### src/rtl/pixel_readout_pkg.sv
// Shared types and helpers for the pixel readout sequencer.
// Holds the readout FSM state enum and the select-width helper.
package pixel_readout_pkg;

  typedef enum logic [2:0] {
    IDLE    = 3'd0,
    SELECT  = 3'd1,
    SAMPLE  = 3'd2,
    PRESENT = 3'd3,
    DONE    = 3'd4
  } readout_state_t;

  function automatic int clog2_min1(input int n);
    return (n <= 1) ? 1 : $clog2(n);
  endfunction

endpackage

### src/rtl/raster_counter.sv
// Row/column raster counter for the pixel readout sequencer.
// Ports: clk, reset (async low), clear, advance -> row, col, last.
module raster_counter
  import pixel_readout_pkg::*;
#(
  parameter int N_ROWS = 2,
  parameter int N_COLS = 2,
  localparam int RW = clog2_min1(N_ROWS),
  localparam int CW = clog2_min1(N_COLS)
) (
  input  logic          clk,
  input  logic          reset,
  input  logic          clear,
  input  logic          advance,
  output logic [RW-1:0] row,
  output logic [CW-1:0] col,
  output logic          last
);

  localparam logic [RW-1:0] ROW_MAX = RW'(N_ROWS - 1);
  localparam logic [CW-1:0] COL_MAX = CW'(N_COLS - 1);

  logic row_end;
  logic col_end;

  assign row_end = (row == ROW_MAX);
  assign col_end = (col == COL_MAX);
  assign last    = row_end & col_end;

  always_ff @(posedge clk or negedge reset) begin
    if (!reset) begin
      row <= '0;
      col <= '0;
    end else if (clear) begin
      row <= '0;
      col <= '0;
    end else if (advance) begin
      if (col_end) begin
        col <= '0;
        row <= row_end ? '0 : row + RW'(1);
      end else begin
        col <= col + CW'(1);
      end
    end
  end

endmodule

### src/rtl/pixel_readout.sv
// Frame readout sequencer: walks the pixel array in raster order after
// the ADC finishes and streams codes out over valid/ready.
// Ports: clk, reset (async low), adc_finished, pixel_data -> row_sel,
// col_sel, read_enable, out_data, out_valid, busy, frame_done, overrun;
// out_ready in. Macro PIXEL_READOUT_PARITY_EN adds out_parity.
module pixel_readout
  import pixel_readout_pkg::*;
#(
  parameter int N_ROWS = 2,
  parameter int N_COLS = 2,
  parameter int DATA_W = 8
) (
  input  logic                          clk,
  input  logic                          reset,
  input  logic                          adc_finished,
  input  logic [DATA_W-1:0]             pixel_data,
  output logic [clog2_min1(N_ROWS)-1:0] row_sel,
  output logic [clog2_min1(N_COLS)-1:0] col_sel,
  output logic                          read_enable,
  output logic [DATA_W-1:0]             out_data,
  output logic                          out_valid,
`ifdef PIXEL_READOUT_PARITY_EN
  output logic                          out_parity,
`endif
  input  logic                          out_ready,
  output logic                          busy,
  output logic                          frame_done,
  output logic                          overrun
);

  readout_state_t state_q, state_d;

  logic              adc_prev;
  logic              start;
  logic              clear;
  logic              advance;
  logic              last;
  logic              re_d;
  logic              valid_d;
  logic              done_d;
  logic              ovr_d;
  logic [DATA_W-1:0] data_d;

  // adc_prev resets high so a level already up at release is ignored
  assign start = adc_finished & ~adc_prev;

  raster_counter #(
    .N_ROWS(N_ROWS),
    .N_COLS(N_COLS)
  ) u_raster (
    .clk    (clk),
    .reset  (reset),
    .clear  (clear),
    .advance(advance),
    .row    (row_sel),
    .col    (col_sel),
    .last   (last)
  );

  always_ff @(posedge clk or negedge reset) begin
    if (!reset) begin
      state_q     <= IDLE;
      adc_prev    <= 1'b1;
      read_enable <= 1'b0;
      out_data    <= '0;
      out_valid   <= 1'b0;
      busy        <= 1'b0;
      frame_done  <= 1'b0;
      overrun     <= 1'b0;
    end else begin
      state_q     <= state_d;
      adc_prev    <= adc_finished;
      read_enable <= re_d;
      out_data    <= data_d;
      out_valid   <= valid_d;
      busy        <= (state_d != IDLE);
      frame_done  <= done_d;
      overrun     <= ovr_d;
    end
  end

`ifdef PIXEL_READOUT_PARITY_EN
  always_ff @(posedge clk or negedge reset) begin
    if (!reset) out_parity <= 1'b0;
    else        out_parity <= ^data_d;
  end
`endif

  always_comb begin
    state_d = state_q;
    re_d    = read_enable;
    data_d  = out_data;
    valid_d = out_valid;
    done_d  = 1'b0;
    ovr_d   = overrun;
    clear   = 1'b0;
    advance = 1'b0;
    unique case (state_q)
      IDLE: begin
        if (start) begin
          ovr_d   = 1'b0;
          clear   = 1'b1;
          re_d    = 1'b1;
          state_d = SELECT;
        end
      end
      SELECT: state_d = SAMPLE;
      SAMPLE: begin
        data_d  = pixel_data;
        valid_d = 1'b1;
        re_d    = 1'b0;
        state_d = PRESENT;
      end
      PRESENT: begin
        if (out_valid & out_ready) begin
          valid_d = 1'b0;
          if (last) begin
            done_d  = 1'b1;
            state_d = DONE;
          end else begin
            advance = 1'b1;
            re_d    = 1'b1;
            state_d = SELECT;
          end
        end
      end
      DONE: begin
        clear   = 1'b1;
        state_d = IDLE;
      end
      default: state_d = IDLE;
    endcase
    // A start edge mid-frame never restarts; it only flags overrun
    if (start && state_q != IDLE) ovr_d = 1'b1;
  end

endmodule

### config.mk
export PLATFORM = asap7
export DESIGN_NAME = pixel_readout
export DESIGN_NICKNAME = d
export VERILOG_FILES = /design/src/rtl/pixel_readout_pkg.sv /design/src/rtl/raster_counter.sv /design/src/rtl/pixel_readout.sv
export SDC_FILE = /design/constraint.sdc
export NUM_CORES = 1
export LEC_CHECK = 0
export ABC_AREA = 0
export BUFFER_PORTS_ARGS = -buffer_cell BUFx2_ASAP7_75t_R
export CORE_MARGIN = 3
export CORE_UTILIZATION = 51
export CORNER = TC
export CTS_CLUSTER_SIZE = 14
export DETAILED_ROUTE_END_ITERATION = 7
export GPL_TIMING_DRIVEN = 0
export PLACE_DENSITY_LB_ADDON = 0.08
export SYNTH_ARGS = -nofsm -noshare
export SYNTH_HDL_FRONTEND = slang
export SYNTH_SLANG_ARGS = --single-unit
### constraint.sdc
# times in ps, capacitances in fF
create_clock -name clk -period 280 [get_ports clk]
set_input_delay 42 -clock clk [delete_from_list [all_inputs] [get_ports clk]]
set_output_delay 42 -clock clk [all_outputs]
set_load 2 [all_outputs]
; Yosys cells after proc, flatten, opt, wreduce, memory -nomap -nowiden
; Index checks and enable logic that the tools add are counted.
[totals]
regBits = 19
in_bits = 12
out_inout_bits = 15
[op_classes]
addsub = 2
n_eq_ne = 7
n_mux = 28
bitwise_logic = 4
reduce_logical = 14
[ops]
columns = operator, n
row1 = 1-bit two-way mux, 21
row2 = 3-bit one-hot mux with 4 select lines, 1
row3 = 2-bit nonzero test, 5
row4 = 3-bit two-way mux, 3
row5 = 3-bit nonzero test, 3
row6 = 3-bit by 2-bit equality test with 1-bit output (second input constant), 2
row7 = 2-bit != test (second input constant), 3
row8 = 2-bit AND reduction, 3
row9 = 1-bit one-hot mux with 2 select lines, 2
row10 = 4-bit AND reduction, 1
row11 = 1-bit bitwise AND, 3
row12 = 3-bit by 1-bit equality test with 1-bit output (second input constant), 1
row13 = 3-bit equality test (second input constant), 1
row14 = 3-bit zero test, 1
row15 = 1-bit one-hot mux with 3 select lines, 1
row16 = 1-bit adder (second input constant), 2
row17 = 1-bit logical AND, 1
row18 = 1-bit NOT, 1

; Depth between registers and ports, before layout
; Gate-level depths: netlist of run 1.
[logic_depth]
ltp_word = 6
depth_mapped = 5

; Hierarchy
; From an unflattened synthesis of run 1, not the netlist that was laid out.
[hier_totals]
cells_unflattened = 83
hier_area_um2 = 12.408
[modules_own_cells]
columns = module, instances, cells_per_inst, area_per_inst_um2, seq_area_each_um2
row1 = pixel_readout, 1, 71, 10.818, 6.065
row2 = raster_counter, 1, 12, 1.589, 0.758

; Least setup slack after synthesis of run 1
; No wires, ideal clock.
[synth_timing]
path_kind = register to register
startpoint = register, netlist name frame_done
endpoint = register read_enable
arrival_time_ps = 208.7
t_required_ps = 260.5
setup_slack_ps = 51.7
path_stages_with_launch = 5
synth_period_minus_slack_ps = 228.3
path_cell_list = DFFASRHQNx1 > INVx4 > OR5x1 > OA211x2 > NOR2x2
[synth_rtl]
columns = item, line_no
row1 = "end signal, assigned", pixel_readout.sv:73  ; read_enable <= re_d;
row2 = "end, declared", pixel_readout.sv:19  ; output logic read_enable,

==> qor.txt, run 1 <==
Crit-path max FO: 7
Buffers on Ports: 26
Worst-Skew Late Latency: 43 ps
Worst-path cell chain: INVx4, OR5x1, OA211x2, NOR2x2
Total Routed Length: 259 microns
Setup violators final: 0
Hold crit path type: input pin to async pin
Area Overhead vs Synth: 32.7%
DIE WIDTH: 10.8 microns
H-tree levels: 1
Pin count of the biggest net entering global routing: 19
Sequential-to-total area share from yosys stat: 57.7%
CP Launch Type: register
Crit end category: register
First-pass GRT wire length: 393 microns
Post-synthesis area per instance: 0.142 sq um
Clock skew: 3.02 ps
WP data required: 310 ps
CTS buffer count: 3
Num ports: 27
Worst-path clk slew: 28 ps
CP max stage delay: 89 ps
Fin crit share: 85.7%
Reg2reg start: frame_done$_DFF_PN0_
Core Footprint: 20.5 sq um
Post-Synthesis Cells: 83
Synth cell types: 20
Min Tclk post-route: 240 ps
Actual slew at the worst max-slew pin: 79.9 ps
Total GRT Usage: 2.73%
Vias/cell: 5.28
Final Max Tran Viols: 0
Power density cells: 22000 mW/mm^2
Leakage power: 10.0 nW
Final setup TNS: 0 ps
Layout cell share with drive strength beyond 1: 36.9%
DR vias: 856
Initial Utilization: 57.6%
Worst EP arrival: 270 ps
Synth Register Bits: 18
Yosys warnings: 1
Clock sinks: 18
VDD IR max: 0.00742 V
Clk buf depth: 2
Worst Setup Slack post-DPL: 41.7 ps
Total grt overflow: 0
Endpoints failing hold: 0
Max-cap violation count: 0
Worst r2r dst: read_enable$_DFFE_PN0P_
Max-slew headroom: 75.0%
Global placer's final weighted congestion: 0.487
Worst setup margin: 40.0 ps
Detailed Route Iter0 Violations: 24
Initial DRT Pass Iterations: 2
Placed Cells: 158
RSZ-0062 raised after global routing: no
Layout Nets: 144
Reg2Reg Depth: 4
Vias in the first global route: 839
Final Cell Area: 15.7 sq um
Root buffer cell: BUFx2
Die Y: 10.8 microns
Kind of critical path: register to register
Row count: 16
DP HPWL: 216 microns
Wire per inst: 1.60 microns
Post-DP Area: 15.4 sq um
# DRC: 0
R2R Setup Slk: 40 ps
Crit path max-delay cell type: DFFASRHQNx1
Total power: 0.345 mW
Non-Filler Instances: 162
Inserted Diodes: 0
Die area: 117 sq um
Postcts setup bufs: 0
Status: complete, no violations
Post-route ant nets: 0
Maximum clock rate: 4170 MHz
CTS tree: done
Synthesized cell area: 11.8 sq um
-- registers in the layout (all words and copies together) (netlist names) --
register,count
frame_done,1
state_q,2
u_raster.col,1
out_data,8
read_enable,1
u_raster.row,1
overrun,1
adc_prev,1
busy,1
out_valid,1
-- layout by cell type, fill, tap and decap left out, drive strengths merged, types with 2 or more instances in the layout --
cell type / netlist / routed
BUF: 2 / 32
INV: 21 / 21
DFFASRHQN: 18 / 18
TIEHI: 1 / 18
AO21: 9 / 9
AND2: 7 / 7
OR3: 5 / 5
OA21: 4 / 4
NAND2: 3 / 3
AND3: 3 / 3
NOR2: 3 / 3
OR4: 2 / 2
-- final cells by class --
cell class,count,area (sq um)
Tie cell,18,0.787
Timing Repair Buffer,27,1.97
Buffer,2,0.146
Clock buffer,3,0.219
Fill cell,120,4.84
Multi-Input combinational cell,41,3.85
Sequential cell,18,6.82
Tap cell,32,0.933
Inverter,21,0.962
-- cells by family after synthesis --
kind of cell    synth area share [%]
simple gates                    21.5
compound gates                  11.1
flops                           57.7
other cells                    0.370
buf+inv                         9.37
-- synth_stat cells --
master	count	area share [%]
OA211x2	1	0.99
AND4x1	1	0.86
NAND2x1	3	2.2
AND3x2	1	0.86
OA21x2	4	3.5
AO21x1	9	6.7
BUFx2	2	1.2
OR3x1	5	3.7
AND3x1	2	1.5
AND2x2	7	5.2
OR4x1	2	1.7
AND5x1	1	0.99
DFFASRHQNx1	18	58
INVx1	20	7.4
INVx4	1	0.74
NOR2x2	1	1.2
NOR2x1	2	1.5
OR5x1	1	0.99
TIEHIx1	1	0.37
OR2x2	1	0.74
-- metrics by stage --
stage                     utilization (%)  hold slack (ps)
final                                76.4             1.75
after global routing                 76.4             2.16
after CTS                            76.4             2.40
after detailed placement             75.0             51.2
after global placement               75.0             50.9
after floorplan                         -             15.3
-- worst max path at each step --
| stage | end | from | slack (ps) |
|---|---|---|---|
| final | read_enable$_DFFE_PN0P_ | frame_done$_DFF_PN0_ | 40 |
| after global routing | read_enable$_DFFE_PN0P_ | frame_done$_DFF_PN0_ | 34 |
| after CTS | read_enable$_DFFE_PN0P_ | frame_done$_DFF_PN0_ | 40 |
| after detailed placement | read_enable$_DFFE_PN0P_ | frame_done$_DFF_PN0_ | 42 |
| after global placement | read_enable$_DFFE_PN0P_ | frame_done$_DFF_PN0_ | 46 |
| after floorplan | read_enable$_DFFE_PN0P_ | frame_done$_DFF_PN0_ | 52 |
-- per-layer routing --
metal | vias up | global-route usage [%] | routed length, microns
M1 | 336 | - | -
M2 | 448 | 5.21 | 86
M3 | 57 | 4.07 | 96
M4 | 15 | 2.54 | 44
M5 | 0 | 1.95 | 32
M6 | 0 | 0 | 0
M7 | - | 0 | 0
-- where the power goes --
part	switching [mW]	total (mW)	internal [mW]
sequential	0.0210	0.141	0.120
combinational	0.0872	0.172	0.0846
clock	0.0208	0.0320	0.0112
-- critical path, delay by kind of cell, from the launching register on --
kind / cells / cell delay (ps)
buffers and inverters: 1 / 15
flip-flops: 1 / 89
AND/OR/NAND/NOR: 2 / 75
AO/OA/AOI/OAI: 1 / 45
-- timing repair --
| action | in CTS | in global routing |
|---|---|---|
| hold endpoints to repair | 1 | 0 |
| hold buffers | 1 | 0 |
| resized for setup | 0 | 0 |
(Power assumes the default switching activity.)
==> run 2: changes to the inputs <==
Settings changed: CORE_UTILIZATION 51 to 40.
==> run 2 against run 1 <==
  * The flow now finishes with violations (negative hold slack)
  * Largest cell class unchanged
  * Cell area grew 2.2%
  * Core utilization shrank 19 points
  * Sequential power is essentially flat
  * Critical path type unchanged
  * Critical path depth is the same
==> qor.txt, run 2 (synthesis results as in run 1) <==
Status: complete, but fails checks
Failing checks: negative hold slack
Die area: 131 sq um
Worst-Skew Late Latency: 45 ps
Sw Share: 36.4%
Final hold slack: -0.675 ps
First-pass GRT wire length: 421 microns
Setup violators final: 0
Total grt overflow: 0
Worst EP arrival: 270 ps
Row count: 19
Pin count of the biggest net entering global routing: 19
Final Max Tran Viols: 0
Maximum clock rate: 4190 MHz
Clk pwr share: 13.0%
Comb pwr share: 47.8%
Reg with most FFs: out_data
DIE WIDTH: 11.4 microns
Global placer's final weighted congestion: 0.455
R2R Setup Slk: 42 ps
DR vias: 829
Internal Power: 0.228 mW
Max-slew headroom: 75.5%
NetSw: 0.130 mW
Worst r2r dst: read_enable$_DFFE_PN0P_
Num ports: 27
Buffers on Ports: 26
Root buffer cell: BUFx2
Detailed Route Iter0 Violations: 14
Total GRT Usage: 2.51%
Vias/cell: 4.91
Layout Nets: 144
Die Y: 11.4 microns
RSZ-0062 raised after global routing: no
Leakage power: 10.3 nW
Fillers: 165
DP HPWL: 214 microns
Final setup TNS: 0 ps
Clock sinks: 18
Placed Cells: 164
Actual slew at the worst max-slew pin: 78.5 ps
Max-cap violation count: 0
Total Routed Length: 259 microns
Crit-path max FO: 7
Power density cells: 22300 mW/mm^2
Reg2Reg Depth: 4
Max reg flops: 8
Core Footprint: 27.7 sq um
Worst setup margin: 41.6 ps
Initial Utilization: 42.7%
VDD IR max: 0.00893 V
Commonest non-fill, non-tap cell in the layout: BUFx2
Endpoints failing hold: 3
# DRC: 0
Initial DRT Pass Iterations: 2
Reg2reg start: frame_done$_DFF_PN0_
Non-Filler Instances: 169
Kind of critical path: register to register
Worst Setup Slack post-DPL: 43.9 ps
Fin crit share: 85.2%
Inserted Diodes: 0
Leading registers by flop count: out_data: 8 flops, state_q: 2 flops
Final core utilization: 57.9%
Clk buf depth: 2
Vias in the first global route: 846
WP data required: 312 ps
CP Launch Type: register
Area Overhead vs Synth: 35.6%
Flop pwr share: 39.2%
Hold crit path type: input pin to async pin
Commonest non-fill, non-tap cells in the layout: BUFx2 (32), INVx1 (20), DFFASRHQNx1 (18), TIEHIx1 (18), AO21x1 (9)
Post-route ant nets: 0
Worst-path clk slew: 31 ps
Layout cell share with drive strength beyond 1: 37.4%
Min Tclk post-route: 238 ps
CTS buffer count: 3
Wire per inst: 1.53 microns
H-tree levels: 1
Clock skew: 3.35 ps
CTS tree: done
Crit end category: register
==> run 2: stage by stage <==
step                      instance area [sq um]  power, mW  hold WS (ps)
after floorplan                            12.6      0.267          15.3
after global placement                     15.6      0.316          50.9
after detailed placement                   15.6      0.318          51.0
after CTS                                  16.0      0.363         0.270
after global routing                       16.0      0.377         0.118
final                                      16.0      0.358        -0.675
==> run 2: final cells by class <==
cell class | instances | area, sq um | share of cell area, %
inverter | 21 | 0.962 | 6.00
sequential | 18 | 6.82 | 42.5
timing repair buffer | 27 | 1.97 | 12.3
tap | 38 | 1.11 | 6.91
clock buffer | 4 | 0.394 | 2.45
buffer | 2 | 0.146 | 0.909
tie | 18 | 0.787 | 4.91
multi-input combinational | 41 | 3.85 | 24.0
==> run 2: what timing repair did <==
item	CTS	global route
hold buffers	1	0
setup buffers	0	0
hold endpoints to repair	1	0
resized for setup	0	0
==> run 2: routing by layer <==
metal,vias up,global-route usage [%],routed length (microns)
M1,337,-,-
M2,424,4.88,93
M3,46,4.09,102
M4,22,2.14,41
M5,0,1.41,21
M6,0,0,0
M7,-,0,0
==> run 2: worst max-delay path by stage <==
stage	startpoint	slack [ps]	endpoint	cells past startpoint
global route	frame_done$_DFF_PN0_	35	read_enable$_DFFE_PN0P_	4
CTS	frame_done$_DFF_PN0_	42	read_enable$_DFFE_PN0P_	4
detailed placement	frame_done$_DFF_PN0_	44	read_enable$_DFFE_PN0P_	4
global placement	frame_done$_DFF_PN0_	45	read_enable$_DFFE_PN0P_	4
floorplan	frame_done$_DFF_PN0_	52	read_enable$_DFFE_PN0P_	4
finish	frame_done$_DFF_PN0_	42	read_enable$_DFFE_PN0P_	4
==> run 2: power groups by stage <==
stage | clock, mW | sequential, mW | combinational, mW
6_report | 0.0465 | 0.140 | 0.171
5_1_grt | 0.0501 | 0.143 | 0.184
4_1_cts | 0.0473 | 0.140 | 0.176
3_5_place_dp | 0 | 0.143 | 0.175
3_3_place_gp | 0 | 0.143 | 0.173
2_1_floorplan | 0 | 0.140 | 0.127
==> run 2: critical path, stage by stage (launching register included) <==
cell and delay (ps):
DFFASRHQNx1 89, INVx4 15, OR5x1 65, OA211x2 45
NOR2x2 10
